## src/rtl/step_sequencer_scheduler.sv

```systemverilog
// step_sequencer_scheduler
//
// Tempo-driven step scheduler for the sound subsystem. Holds an N-step
// pattern of 8-bit tone codes and advances one step per tempo period. It
// drives the tone generator (frequency code + enable) and a one-hot LED step
// display. The CPU programs it over the peripheral bus. While recording, it
// can capture live keyboard codes into the step that is playing.
//
// Optional feature macro: SEQ_SWING_EN
//   defined   : odd-indexed steps last period + (period >> 2) clocks
//   undefined : every step lasts exactly period clocks
//
// Ports
//   clk_i          system clock
//   rst_i          asynchronous, active-high reset
//   sel_i          peripheral select
//   we_i           write enable, qualified by sel_i
//   addr_i         register address (PATTERN 0..N-1, CTRL C, TEMPO D, LEN E, STATUS F)
//   data_in_i      write data
//   data_out_o     registered read data, valid the cycle after a read
//   kbd_in_i       live key code, 0 = no key
//   tone_freq_o    tone code for the sound generator (0 outside PLAY)
//   tone_en_o      sound generator enable (PLAY and non-rest step)
//   led_out_o      one-hot current step while playing or done, 0 when idle
//   step_strobe_o  one-cycle pulse on every step entry

module step_sequencer_scheduler #(
    parameter int unsigned N_STEPS     = 8,
    parameter int unsigned TEMPO_SHIFT = 18
) (
    input  logic       clk_i,
    input  logic       rst_i,
    input  logic       sel_i,
    input  logic       we_i,
    input  logic [3:0] addr_i,
    input  logic [7:0] data_in_i,
    output logic [7:0] data_out_o,
    input  logic [7:0] kbd_in_i,
    output logic [7:0] tone_freq_o,
    output logic       tone_en_o,
    output logic [7:0] led_out_o,
    output logic       step_strobe_o
);

    localparam int unsigned SW = (N_STEPS > 1) ? $clog2(N_STEPS) : 1;
    localparam int unsigned LW = $clog2(N_STEPS + 1);
    localparam int unsigned BW = 9 + TEMPO_SHIFT;
    localparam int unsigned PW = BW + 1;

    localparam logic [3:0] ADDR_CTRL   = 4'hC;
    localparam logic [3:0] ADDR_TEMPO  = 4'hD;
    localparam logic [3:0] ADDR_LEN    = 4'hE;
    localparam logic [3:0] ADDR_STATUS = 4'hF;

    typedef enum logic [1:0] {
        IDLE = 2'd0,
        PLAY = 2'd1,
        DONE = 2'd2
    } state_t;

    state_t        state_q, state_d;
    logic [SW-1:0] step_q, step_d;
    logic [PW-1:0] tick_q, tick_d;
    logic [PW-1:0] dur_q, dur_d;
    logic          strobe_q, strobe_d;

    logic [7:0]    pattern_q [N_STEPS];
    logic [2:0]    ctrl_q;
    logic [7:0]    tempo_q;
    logic [LW-1:0] len_q;
    logic [7:0]    data_out_q;

    logic          wrEn, rdEn, ctrlWr, startReq, stopReq;
    logic          patWr, recWr, enterStep, enterDone;
    logic [BW-1:0] basePeriod;
    logic [LW-1:0] lenClamped;
    logic [7:0]    curTone;
    logic [7:0]    rdData;

    // Bus decode. Control registers take priority over pattern addresses so
    // deep patterns never alias CTRL..STATUS.
    assign wrEn     = sel_i & we_i;
    assign rdEn     = sel_i & ~we_i;
    assign ctrlWr   = wrEn && (addr_i == ADDR_CTRL);
    assign startReq = ctrlWr & data_in_i[0] & ~ctrl_q[0];
    assign stopReq  = ctrlWr & ~data_in_i[0];
    assign patWr    = wrEn && (addr_i < ADDR_CTRL) && (32'(addr_i) < N_STEPS);
    assign recWr    = (state_q == PLAY) && ctrl_q[1] && (kbd_in_i != 8'd0);

    // The period comes from the shadowed TEMPO value. It is copied into dur_q
    // only on step entry, so a mid-step TEMPO write leaves the current step alone.
    assign basePeriod = BW'({1'b0, tempo_q} + 9'd1) << TEMPO_SHIFT;

    always_comb begin
        lenClamped = LW'(data_in_i);
        if (data_in_i == 8'd0) begin
            lenClamped = LW'(1);
        end else if (32'(data_in_i) > N_STEPS) begin
            lenClamped = LW'(N_STEPS);
        end
    end

    // Sequencer state machine: explicit stop/start writes override the
    // playback flow; the last step is judged against the live LEN so a
    // lowered LEN ends (or wraps) the pattern at the next boundary.
    always_comb begin
        state_d   = state_q;
        step_d    = step_q;
        tick_d    = tick_q;
        dur_d     = dur_q;
        enterStep = 1'b0;
        enterDone = 1'b0;
        if (stopReq) begin
            state_d = IDLE;
            step_d  = '0;
            tick_d  = '0;
        end else if (startReq) begin
            state_d   = PLAY;
            step_d    = '0;
            tick_d    = '0;
            enterStep = 1'b1;
        end else begin
            case (state_q)
                PLAY: begin
                    if (tick_q == dur_q - PW'(1)) begin
                        tick_d = '0;
                        if (32'(step_q) + 32'd1 < 32'(len_q)) begin
                            step_d    = step_q + SW'(1);
                            enterStep = 1'b1;
                        end else if (ctrl_q[2]) begin
                            step_d    = '0;
                            enterStep = 1'b1;
                        end else begin
                            state_d   = DONE;
                            enterDone = 1'b1;
                        end
                    end else begin
                        tick_d = tick_q + PW'(1);
                    end
                end
                DONE: begin
                    tick_d = '0;
                end
                default: begin
                    state_d = IDLE;
                    step_d  = '0;
                    tick_d  = '0;
                end
            endcase
        end
        if (enterStep) begin
`ifdef SEQ_SWING_EN
            if (step_d[0]) begin
                dur_d = {1'b0, basePeriod} + PW'(basePeriod >> 2);
            end else begin
                dur_d = {1'b0, basePeriod};
            end
`else
            dur_d = {1'b0, basePeriod};
`endif
        end
        strobe_d = enterStep;
    end

    always_ff @(posedge clk_i or posedge rst_i) begin
        if (rst_i) begin
            state_q  <= IDLE;
            step_q   <= '0;
            tick_q   <= '0;
            dur_q    <= '0;
            strobe_q <= 1'b0;
        end else begin
            state_q  <= state_d;
            step_q   <= step_d;
            tick_q   <= tick_d;
            dur_q    <= dur_d;
            strobe_q <= strobe_d;
        end
    end

    // Register file. The CPU pattern write comes after the keyboard capture,
    // so the CPU wins when both target the same entry in the same cycle.
    // The FSM's auto-clear of run is applied after any CTRL write.
    always_ff @(posedge clk_i or posedge rst_i) begin
        if (rst_i) begin
            for (int unsigned i = 0; i < N_STEPS; i++) begin
                pattern_q[i] <= 8'd0;
            end
            ctrl_q     <= 3'd0;
            tempo_q    <= 8'd0;
            len_q      <= LW'(N_STEPS);
            data_out_q <= 8'd0;
        end else begin
            if (recWr) begin
                pattern_q[step_q] <= kbd_in_i;
            end
            if (patWr) begin
                pattern_q[addr_i[SW-1:0]] <= data_in_i;
            end
            if (ctrlWr) begin
                ctrl_q <= data_in_i[2:0];
            end
            if (enterDone) begin
                ctrl_q[0] <= 1'b0;
            end
            if (wrEn && (addr_i == ADDR_TEMPO)) begin
                tempo_q <= data_in_i;
            end
            if (wrEn && (addr_i == ADDR_LEN)) begin
                len_q <= lenClamped;
            end
            if (rdEn) begin
                data_out_q <= rdData;
            end
        end
    end

    always_comb begin
        rdData = 8'd0;
        case (addr_i)
            ADDR_CTRL:   rdData = {5'd0, ctrl_q};
            ADDR_TEMPO:  rdData = tempo_q;
            ADDR_LEN:    rdData = 8'(len_q);
            ADDR_STATUS: rdData = {(state_q == DONE), (state_q == PLAY), 2'b00, 4'(step_q)};
            default: begin
                if (32'(addr_i) < N_STEPS) begin
                    rdData = pattern_q[addr_i[SW-1:0]];
                end
            end
        endcase
    end

    // Tone outputs read straight from the pattern, so a recorded key is heard
    // on the cycle after capture. The LED shows only steps 0..7.
    assign curTone       = pattern_q[step_q];
    assign tone_freq_o   = (state_q == PLAY) ? curTone : 8'd0;
    assign tone_en_o     = (state_q == PLAY) && (curTone != 8'd0);
    assign led_out_o     = ((state_q != IDLE) && (32'(step_q) < 32'd8)) ? (8'd1 << step_q) : 8'd0;
    assign step_strobe_o = strobe_q;
    assign data_out_o    = data_out_q;

endmodule

```

## config.mk

```make
export PLATFORM = asap7
export DESIGN_NAME = step_sequencer_scheduler
export DESIGN_NICKNAME = d
export VERILOG_FILES = /design/src/rtl/step_sequencer_scheduler.sv
export SDC_FILE = /design/constraint.sdc
export NUM_CORES = 1
export LEC_CHECK = 0
export BUFFER_PORTS_ARGS = -buffer_cell BUFx2_ASAP7_75t_R
export CORE_MARGIN = 1
export CORE_UTILIZATION = 29
export CORNER = TC
export DETAILED_ROUTE_END_ITERATION = 8
export GPL_ROUTABILITY_DRIVEN = 0
export PLACE_DENSITY = 0.43
export SYNTH_ARGS = -nofsm -noshare
export SYNTH_HDL_FRONTEND = slang
export SYNTH_SLANG_ARGS = --single-unit
```

## constraint.sdc

```tcl
# times in ps, capacitances in fF
create_clock -name clk_i -period 972 [get_ports clk_i]
set_input_delay 194.4 -clock clk_i [delete_from_list [all_inputs] [get_ports clk_i]]
set_output_delay 194.4 -clock clk_i [all_outputs]
set_load 0.5 [all_outputs]
```

==> results of run 1 <==
per-stage QoR:
| step | hold slack [ps] | cells | power, uW | setup WS (ps) |
|---|---|---|---|---|
| after floorplan | 55.2 | 1023 | 337 | 283 |
| after global placement | 57.5 | 1171 | 365 | 335 |
| after detailed placement | 57.5 | 1171 | 365 | 326 |
| after CTS | 57.1 | 1203 | 530 | 230 |
| after global routing | 60.0 | 1203 | 545 | 196 |
| final | 56.5 | 1203 | 525 | 219 |
per-layer routing:
layer  wire (um)  vias up  part of all wire
M2          1490     5700              0.41
M6             0        0                 0
M5            57        0             0.016
M4           217       47             0.059
M3          1900      423              0.52
M7             0        -                 0
M1             -     3400                 -
cell type report:
type | count | area [um2]
clock inverter | 11 | 0.904
tap | 152 | 4.43
timing repair buffer | 51 | 3.75
fill | 2094 | 285
clock buffer | 21 | 4.16
inverter | 55 | 2.45
tie | 130 | 5.69
sequential | 130 | 49.3
multi-input combinational | 653 | 69.5
power by group through the flow:
stage          Sequential (uW)  Clock, uW  Combinational [uW]
2_1_floorplan              197          0                 140
3_3_place_gp               207          0                 158
3_5_place_dp               206          0                 159
4_1_cts                    203        167                 159
5_1_grt                    205        172                 167
6_report                   203        164                 159
logic make-up (layout without fill, tap and decap cells):
family / Yosys count / after routing / synth area share
XOR/XNOR: 18 / 18 / 0.0232
other: 1 / 130 / 0.000349
buffers and inverters: 110 / 138 / 0.0513
adder cells (fa/ha/maj): 1 / 1 / 0.00105
AND/OR/NAND/NOR: 333 / 333 / 0.241
flip-flops: 130 / 130 / 0.393
AO/OA/AOI/OAI: 301 / 301 / 0.290
final timing paths:
check,from,end,slack (ps),depth (start not counted)
max in group asynchronous,rst_i,pattern_q[31],653,3
max reg2reg,tick_q[0],tick_q[27],495,7
max,step_q[0],tone_en_o,219,8
min in group asynchronous,rst_i,pattern_q[32],138,2
min reg2reg,data_out_o[7],data_out_o[7],57,1
min,data_out_o[7],data_out_o[7],57,1
cells in the final DEF (no fill, tap or decap), types with 13 or more instances in the layout:
cell type    instances
BUFx10              19
OA21x2              57
TIEHIx1            130
OA22x2              16
NOR2x1              58
OR2x2               21
BUFx2               49
OR3x1               38
NAND2x1             82
OA222x2             13
AO221x1             34
AND3x1              36
AO21x1              40
OA211x2             58
AOI21x1             47
DFFASRHQNx1        130
INVx1               54
AND2x2              60
OAI21x1             15
state kept, by name, indices dropped and copies added, names as in the netlist:
signal / count
ctrl_q: 3
dur_q: 9
state_q: 2
data_out_o: 8
tempo_q: 8
step_strobe_o: 1
tick_q: 28
pattern_q: 64
len_q: 4
step_q: 3
==> results.md, run 1 <==
- After global routing, the most crowded layer is M2.
- Dividing the final minimum period by the clock period gives 0.774.
- The maximum number of pins on one net before global-route repair is 67.
- The H-tree generated during clock tree synthesis spans 4 levels.
- Between clock sinks in the finished design, the worst skew comes to 5.94 ps.
- The reported net switching power is 174 uW.
- The type of the worst setup path is reg -> out.
- The time the worst path needs with I/O delays and setup is 753 ps.
- The tool flagged a number of max-cap violations equal to 0.
- The most area-hungry cell type in the Yosys netlist is DFFASRHQNx1.
- The net count of the finished layout is 1062.
- Of all flip-flops after synthesis, the portion carrying an async set or reset was 1.00.
- The initial cell density of the core is 0.294.
- For this run, design rule violations remaining after detail routing come to 0.
- The most common cell in the synthesized netlist is DFFASRHQNx1.
- The number of buffers inserted by port buffering is 49.
- The share of synthesized area in the top cell type comes to 0.393.
- Traced cell by cell, the critical path runs through INVx1, NAND2x1, OA222x2, AND2x2, AOI21x1, OR4x1, OA21x2, BUFx2.
- The TritonCTS clock tree is built.
- The maximum root-to-sink buffer count is 2.
- Synthesis inferred 130 register bits.
- The cell type of the slowest stage on the worst timing path is DFFASRHQNx1.
- In this run the power density over the cells is 3750 nW/um2.
- The number of buffers and inverters on the critical path is 2.
- After clock tree synthesis, the clock-pin slew on the worst setup and hold paths is 16 ps.
- The M4 global-route usage is 0.0231.
- Summed over all nets, the half-perimeter wirelength after detailed placement is 2650 um.
- After synthesis the cells add up to 125 um2.
- Counting the buffers created by CTS gives 17.
- The tightest slew margin relative to the limit is 0.191.
- The number of global-route vias before repair is 8199.
- After routing the design area is 140 um2.
- The placed instance area is 135 um2.
- The count of cell types in the netlist is 38.
- The number of DRC markers in iteration 0 is 295.
- The share of the Yosys chip area taken by registers is 0.393.
- The die covers 519 um2.
- The core occupancy in the finished layout is 0.329.
- The quantity of gates resized following cts is 0.
- The master cell of the clock root buffer is BUFx4.
- Of the total power, the clock network draws 0.311.
- The count of yosys warnings during synthesis is 1.
- The detailed-route wire length is 3670 um.
- The internal power contribution is 351 uW.
- The floorplan has 76 rows.
- The hold violation total from the final report is 0.
- The boundary pin count is 50.
- The max-slew violation count is 0.
- After clock tree synthesis, the setup repair step added 0 buffers.
- The largest driver fanout on the critical path is 18.
- In the global route stage, M3 resource usage came out at 0.181.
- The M2 track utilization from global routing is 0.200.
- Yosys attributes the largest share of cell area to DFFASRHQNx1 (39%), NAND2x1 (5.7%), OA211x2 (5.4%), OA21x2 (4.6%), AOI21x1 (4.4%).
- The total number of vias is 9570.
- The maximum clock rate is 1330 MHz.
- The relative contribution of sequential cells to total power is 0.386.
- The actual transition at the worst max-transition pin is 259 ps.
- The critical path launch point type is a flip-flop.
- The switching share of total power is 0.332.
- The largest delay contributor family on the critical path is simple AND/OR/NAND/NOR gates.
- The leakage power of the design is 0.0986 uW.
- The number of hold buffers added after CTS was 0.
- For this run the aggregate overflow at the end of global routing stands at 0.
- Adding up every negative setup slack in the final design gives 0 ps.
- After synthesis, the most frequently instantiated cells are DFFASRHQNx1 (130), NAND2x1 (82), AND2x2 (60), NOR2x1 (58), OA211x2 (58).
- The final routed wire length divided by cell count is 3.05 um.
- The total of endpoints with negative setup slack in the final report is 0.
- The core footprint is 426 um2.
- The flow ran to the end, and the final reports show no timing, DRC or antenna violations.
- Data arrives at the worst endpoint at 558 ps.
- The most used flip-flop cell after synthesis is DFFASRHQNx1.
- The antenna cell count is 0.
- The fraction of layout instances using a drive strength above 1 is 0.316.
- The horizontal die dimension is 22.8 um.
- The number of clock sinks is 130.
- Dividing the detail-routed via count by the number of cells gives 7.96.
- For the worst setup path, the data required time is 778 ps.
- In this run the worst hold path is classified as reg -> reg.
- The worst voltage drop across the vdd grid is 1080 uV.
- The clock reaches the later pin of the worst-skew pair after 88 ps.
- The average footprint of a synthesized cell is 0.140 um2.
- The combinational fraction of design power is 0.303.
- The die height is 22.8 um.
- Setup repair after global routing left no endpoint under its margin.
- The first-pass detailed-route iteration total is 4.
- The number of nets with antenna violations after detailed routing is 0.
- The first global-routing pass estimated 5320 um of wire.
- For this run, the slowest stage of the critical path takes 118 ps.
- The global routing usage summed across all routing layers is 0.0863.
- The critical path capture point type is an output pin.
- The signed area change from the synthesized netlist to the final layout is 11.9%.
- The synthesized instance count is 894.
No activity file was read; power rests on OpenSTA's default activity.
==> run 2, diff against run 1 <==
==> constraint.sdc (replaced) <==
# times in ps, capacitances in fF
create_clock -name clk_i -period 775 [get_ports clk_i]
set_input_delay 155 -clock clk_i [delete_from_list [all_inputs] [get_ports clk_i]]
set_output_delay 155 -clock clk_i [all_outputs]
set_load 0.5 [all_outputs]
==> run 2 against run 1 <==
  * Worst setup slack lost 91 ps
  * Clock power grew 26%
  * First-iteration DRC count grew 9.2%
  * Die area is the same
  * Routed wire length grew 1.2%
  * Cell count grew 0.25%
  * Sequential share of layout area shrank 0.16 points
  * Count of clock-buffer cells in the layout grew 4
==> results.md, run 2 (synthesized netlist as in run 1, its figures left out) <==
- Status: complete, no violations (unchanged).
- The worst clock skew on the final layout is 6.03 ps (was 5.94 ps).
- The number of clock sinks is 130 (unchanged).
- The number of nets with antenna violations after detailed routing is 0 (unchanged).
- The antenna cell count was 0 (unchanged).
- The core occupancy in the finished layout is 0.331 (was 0.329).
- The data required time of the critical path was 620 ps (was 778 ps).
- The actual transition at the worst max-transition pin was 250 ps (was 259 ps).
- The combinational fraction of design power was 0.303 (about the same).
- The H-tree level count is 4 (unchanged).
- The signed area change from the synthesized netlist to the final layout is 12.4% (was 11.9%).
- The TritonCTS clock tree was built (unchanged).
- The tightest slew margin relative to the limit is 0.220 (was 0.191).
- The count of nets after finishing is 1065 (was 1062).
- The placed instance area came to 135 um2 (about the same).
- The max capacitance violation total is 0 (unchanged).
- In the finished design, the share of the clock period the worst path needs comes to 0.834.
- The critical path launch point type is a flip-flop (unchanged).
- The master cell of the clock root buffer is BUFx4 (unchanged).
- The clock latency on the worst-skew pair is 89 ps (was 88 ps).
- The maximum clock rate is 1550 MHz.
- The leakage power of the design is 0.0997 uW (was 0.0986 uW).
- The clock-pin slew reported for the worst setup and hold paths after clock tree synthesis is 16 ps (about the same).
- The number of global-route vias before repair was 8307 (was 8199).
- The remaining design rule violation count came to 0 (unchanged).
- The flip-flop count of the largest register after layout came to 64 (unchanged).
- The detailed-route wire length is 3710 um (was 3670 um).
- The number of hold-repair buffers added at the cts stage is 0 (unchanged).
- The horizontal die dimension is 22.8 um (unchanged).
- The boundary pin count is 50 (unchanged).
- The count of filler cells inserted in the layout was 2076 (was 2094).
- The switching share of total power was 0.328 (was 0.332).
- The sequential cell area in the final layout is 49.3 um2 (unchanged).
- The relative contribution of the clock network to total power is 0.310 (was 0.311).
- RSZ-0062 raised after global routing: false (unchanged).
- The register ranked first by flip-flop count is pattern_q (unchanged).
- The setup fix buffers added after clock tree synthesis is 0 (unchanged).
- The first-pass detailed-route iteration total is 4 (unchanged).
- The max-slew violation count is 0 (unchanged).
- The post-layout instance area is 141 um2 (was 140 um2).
- The total number of vias came to 9654 (was 9570).
- The relative contribution of sequential cells to total power is 0.387 (was 0.386).
- The pre-CTS setup slack is 213 ps (was 326 ps).
- The power per standard cell area is 4710 nW/um2 (was 3750 nW/um2).
- The die height was 22.8 um (unchanged).
- Ordered list of cells on the worst path: BUFx3, INVx1, NAND2x1, OA222x2, AND2x2, AOI21x1, OR4x1, OA21x2, BUFx2 (was INVx1, NAND2x1, OA222x2, AND2x2, AOI21x1, OR4x1, OA21x2, BUFx2).
- The CTS buffer count is 17 (unchanged).
- The final-layout setup total negative slack is 0 ps (unchanged).
- The number of DRC markers in iteration 0 is 322 (was 295).
- Highest-count cells in the layout ignoring fill and taps: DFFASRHQNx1 (130), TIEHIx1 (130), NAND2x1 (82), AND2x2 (60) (unchanged).
- The maximum number of pins on one net before global-route repair is 86 (was 67).
- The first-pass GRT wire length is 5330 um (was 5320 um).
- The maximum root-to-sink buffer count came to 2 (unchanged).
- The HPWL after detailed placement is 2660 um (was 2650 um).
- The hold violation total from the final report is 0 (unchanged).
- The critical path capture point type is an output pin (unchanged).
- The quantity of gates resized following cts came to 0 (unchanged).
- The global routing usage summed across all routing layers is 0.0868 (was 0.0863).
- The final routed wire length divided by cell count is 3.08 um (was 3.05 um).
- The core footprint is 426 um2 (unchanged).
- The number of core rows is 76 (unchanged).
- The die area came to 519 um2 (unchanged).
- The type of the worst setup path is reg -> out (unchanged).
- The number of buffers inserted by port buffering is 49 (unchanged).
- Counting I/O delays and the setup requirement, the final critical path takes 646 ps.
- The reported net switching power is 217 uW (was 174 uW).
- The total of endpoints with negative setup slack in the final report is 0 (unchanged).
- The initial cell density of the core is 0.294 (unchanged).
- The cell type of the slowest stage on the worst timing path is NAND2x1 (was DFFASRHQNx1).
- Largest registers: pattern_q (64), tick_q (28), dur_q (9) (unchanged).
- The class of the worst hold path was reg -> reg (unchanged).
- The setup slack of the critical path after layout is 129 ps (was 219 ps).
- The internal power contribution is 445 uW (was 351 uW).
- The critical path arrival is 491 ps (was 558 ps).
- The mean number of vias per cell is 8.00 (was 7.96).
- The worst voltage drop across the vdd grid is 1740 uV (was 1080 uV).
- The fraction of layout instances using a drive strength above 1 is 0.318 (was 0.316).
- The area occupied by multi-input gates is 69.5 um2 (unchanged).
- The total congestion overflow after global routing is 0 (unchanged).
- The delay of the slowest cell on the worst path was 74 ps (was 118 ps).
- The largest driver fanout on the critical path came to 18 (unchanged).
[run 2: changes by cell type in the layout (fill, tap and decap cells not counted), sizes merged]
cell,previous run,this run
BUF,72,79
INV,66,62
[run 2: power by group through the flow]
stage | Sequential [uW] | Combinational, uW | Clock, uW
6_report | 256 | 201 | 206
5_1_grt | 259 | 210 | 216
3_3_place_gp | 261 | 199 | 0
3_5_place_dp | 260 | 199 | 0
2_1_floorplan | 247 | 176 | 0
4_1_cts | 257 | 200 | 209
[run 2: through the flow]
step                power, uW  hold slack [ps]  cells
global route              685             59.3   1206
detailed placement        459             58.2   1173
global placement          460             57.6   1173
finish                    663             57.3   1206
floorplan                 423             55.2   1023
CTS                       666             57.8   1205
[run 2: worst paths after layout]
kind | from | to | slack (ps) | cells past startpoint
max | step_q[0] | tone_en_o | 129 | 9
min | data_out_o[7] | data_out_o[7] | 57 | 1
max reg2reg | dur_q[18] | tick_q[13] | 293 | 7
min reg2reg | data_out_o[7] | data_out_o[7] | 57 | 1
max in group asynchronous | rst_i | pattern_q[6] | 565 | 3
min in group asynchronous | rst_i | pattern_q[58] | 80 | 2
[run 2: worst max-delay path, delay by kind of cell, from the launching register on]
family / cells / cell delay, ps
AOI/OAI and AO/OA: 3 / 92
DFF: 1 / 54
and+or+nand+nor: 3 / 137
buffers and inverters: 3 / 114
[run 2: layout make-up]
class	count	share of cell area
Clock buffer	25	0.0321
Clock inverter	7	0.00394
Inverter	55	0.0174
Multi-Input combinational cell	653	0.494
Sequential cell	130	0.350
Tap cell	152	0.0315
Tie cell	130	0.0404
Timing Repair Buffer	54	0.0310
[run 2: routing by layer]
layer,routed length [um],track usage,up-vias
M1,-,-,3406
M2,1540,0.205,5761
M3,1890,0.179,431
M4,220,0.0220,56
M5,65,0.0158,0
M6,0,0,0
M7,0,0,-
==> run 3, diff against run 2 <==
--- a/config.mk
+++ b/config.mk
@@ -11,7 +11,7 @@
 export CORNER = TC
 export DETAILED_ROUTE_END_ITERATION = 8
 export GPL_ROUTABILITY_DRIVEN = 0
-export PLACE_DENSITY = 0.43
+export PLACE_DENSITY = 0.45
 export SYNTH_ARGS = -nofsm -noshare
 export SYNTH_HDL_FRONTEND = slang
 export SYNTH_SLANG_ARGS = --single-unit
==> constraint.sdc (replaced) <==
# times in ps, capacitances in fF
create_clock -name clk_i -period 545 [get_ports clk_i]
set_input_delay 109 -clock clk_i [delete_from_list [all_inputs] [get_ports clk_i]]
set_output_delay 109 -clock clk_i [all_outputs]
set_load 0.5 [all_outputs]
==> run 3 against run 2 <==
  * Clock skew grew 1.1 ps
  * Sequential power grew 40%
  * Via count grew 0.11%
  * Critical path depth is the same
  * Sequential share of layout area shrank 0.22 points
  * Hold slack lost 5.4 ps
  * Non-clock buffer count grew 9
  * Critical path type unchanged
  * Critical endpoint unchanged
  * Largest cell class unchanged
  * Highest routed layer is now M6
==> results.md, run 3 (synthesized netlist as in run 1, its figures left out) <==
- The power per standard cell area came to 6670 nW/um2 (was 4710 nW/um2).
- The number of global-route vias before repair came to 8307 (unchanged).
- The signed area change from the synthesized netlist to the final layout is 13.1% (was 12.4%).
- The worst clock skew on the final layout came to 7.13 ps (was 6.03 ps).
- The critical path launch point type is a flip-flop (unchanged).
- The remaining design rule violation count is 0 (unchanged).
- The clock-pin slew reported for the worst setup and hold paths after clock tree synthesis is 16 ps (about the same).
- The clock latency on the worst-skew pair came to 90 ps (was 89 ps).
- The worst reg2reg path startpoint is tick_q[0] (was dur_q[18]).
- The data required time of the critical path came to 436 ps (was 620 ps).
- RSZ-0062 raised after global routing: false (unchanged).
- The largest driver fanout on the critical path was 18 (unchanged).
- The critical path capture point type is an output pin (unchanged).
- The count of filler cells inserted in the layout was 2052 (was 2076).
- The logic depth of the worst register-to-register path is 7 (unchanged).
- The critical path arrival came to 418 ps (was 491 ps).
- Status: complete, no violations (unchanged).
- The final-layout setup total negative slack is 0 ps (unchanged).
- The combinational fraction of design power is 0.303 (about the same).
- The total of endpoints with negative setup slack in the final report is 0 (unchanged).
- The post-layout instance area was 142 um2 (was 141 um2).
- The number of nets with antenna violations after detailed routing is 0 (unchanged).
- The HPWL after detailed placement came to 2570 um (was 2660 um).
- The global routing usage summed across all routing layers is 0.0888 (was 0.0868).
- The worst voltage drop across the vdd grid was 2730 uV (was 1740 uV).
- The H-tree level count is 4 (unchanged).
- The internal power contribution is 639 uW (was 445 uW).
- The core footprint is 426 um2 (unchanged).
- Highest-count cells in the layout ignoring fill and taps: DFFASRHQNx1 (130), TIEHIx1 (130), NAND2x1 (80), AND2x2 (60) (was DFFASRHQNx1 (130), TIEHIx1 (130), NAND2x1 (82), AND2x2 (60)).
- The mean number of vias per cell is 7.95 (was 8.00).
- The CTS buffer count came to 17 (unchanged).
- The end of the worst register-to-register path is tick_q[27] (was tick_q[13]).
- The reported net switching power is 306 uW (was 217 uW).
- The register ranked first by flip-flop count is pattern_q (unchanged).
- The flip-flop count of the largest register after layout came to 64 (unchanged).
- The core occupancy in the finished layout came to 0.333 (was 0.331).
- The type of the worst setup path is reg -> out (unchanged).
- The count of nets after finishing was 1074 (was 1065).
- The total number of vias is 9665 (was 9654).
- The number of clock sinks is 130 (unchanged).
- The maximum root-to-sink buffer count is 2 (unchanged).
- The final routed wire length divided by cell count is 3.09 um (was 3.08 um).
- The die area is 519 um2 (unchanged).
- The actual transition at the worst max-transition pin was 184 ps (was 250 ps).
- The first-pass detailed-route iteration total came to 4 (unchanged).
- The fraction of layout instances using a drive strength above 1 was 0.325 (was 0.318).
- The max-slew violation count is 0 (unchanged).
- The die height came to 22.8 um (unchanged).
- The boundary pin count is 50 (unchanged).
- The leakage power of the design came to 0.102 uW (was 0.0997 uW).
- The relative contribution of sequential cells to total power was 0.379 (was 0.387).
- The horizontal die dimension is 22.8 um (unchanged).
- The clock period could shrink to 527 ps.
- The class of the worst hold path is in -> async (was reg -> reg).
- The switching share of total power is 0.323 (was 0.328).
- The placed instance area is 136 um2 (was 135 um2).
- The total power came to 945 uW (was 663 uW).
- The detailed-route wire length is 3750 um (was 3710 um).
- The antenna cell count is 0 (unchanged).
- Derived from the worst setup path, the maximum achievable clock frequency is 1900 MHz.
- The master cell of the clock root buffer is BUFx4 (unchanged).
- The number of buffers inserted by port buffering is 49 (unchanged).
- The share of the clock period used by the worst path after layout is 0.967.
- The relative contribution of the clock network to total power is 0.317 (was 0.310).
- The number of DRC markers in iteration 0 is 267 (was 322).
- The first-pass GRT wire length is 5430 um (was 5330 um).
- The max capacitance violation total is 0 (unchanged).
- The setup slack on the worst flop-to-flop path was 75 ps (was 293 ps).
- The initial cell density of the core is 0.294 (unchanged).
- The number of core rows is 76 (unchanged).
- Largest registers: pattern_q (64), tick_q (28), dur_q (9) (unchanged).
- The hold violation total from the final report is 0 (unchanged).
- The TritonCTS clock tree is built (unchanged).
- The total congestion overflow after global routing is 0 (unchanged).
- The tightest slew margin relative to the limit came to 0.425 (was 0.220).
- The maximum number of pins on one net before global-route repair is 69 (was 86).
run 3: changes by cell type in the layout (fill, tap and decap cells not counted), moves of 2 or more:
cell	before	now
BUFx3	4	11
BUFx6f	0	3
INVx3	4	2
NAND2x1	82	80
NAND2x2	0	2
run 3: worst max-delay path by stage:
stage,start,to,slack [ps],cells after the start
3_5_place_dp,tick_q[0],tick_q[27],81,7
4_1_cts,step_q[1],tone_en_o,6,9
6_report,step_q[1],tone_en_o,18,9
2_1_floorplan,tick_q[0],tick_q[27],110,8
5_1_grt,step_q[0],tone_en_o,0.4,8
3_3_place_gp,tick_q[0],tick_q[27],87,7
run 3: routing by layer:
layer | routed length, um | up-vias | GRT usage
M2 | 1510 | 5679 | 0.212
M1 | - | 3425 | -
M3 | 1870 | 506 | 0.178
M7 | 0 | - | 0
M6 | 2 | 0 | 0
M4 | 313 | 53 | 0.0286
M5 | 52 | 2 | 0.0140
run 3: power groups by stage:
stage / registers [uW] / logic (uW) / clock network (uW)
finish: 359 / 286 / 300
CTS: 359 / 287 / 304
floorplan: 350 / 250 / 0
global route: 363 / 302 / 314
detailed placement: 364 / 286 / 0
global placement: 365 / 286 / 0
run 3: cell type report:
| class | instances | area [um2] | area share |
|---|---|---|---|
| Clock buffer | 26 | 4.69 | 0.0331 |
| Tap cell | 152 | 4.43 | 0.0313 |
| Sequential cell | 130 | 49.3 | 0.348 |
| Timing Repair Buffer | 63 | 4.97 | 0.0351 |
| Clock inverter | 6 | 0.510 | 0.00360 |
| Tie cell | 130 | 5.69 | 0.0401 |
| Multi-Input combinational cell | 653 | 69.6 | 0.492 |
| Inverter | 55 | 2.45 | 0.0173 |
run 3: critical path: stages (launching register included):
cell and delay, ps:
DFFASRHQNx1 63, INVx1 15, BUFx3 38, NAND2x1 51, OA222x2 47, NAND2x1 11
AO22x1 29, AO221x1 30, OA21x2 25, BUFx2 19
run 3: stage by stage:
stage / instances / hold WS [ps] / setup WS, ps
floorplan: 1023 / 55.2 / 110
global placement: 1183 / 58.5 / 86.6
detailed placement: 1183 / 58.3 / 81.1
CTS: 1215 / 53.7 / 6.34
global route: 1215 / 49.6 / 0.358
finish: 1215 / 52.0 / 18.1
run 3: repair_timing:
| item | in CTS | in global routing |
|---|---|---|
| hold buffers | 0 | 0 |
| setup buffers | 0 | 0 |
| setup endpoints to repair | 0 | 1 |
| resized for setup | 0 | 3 |
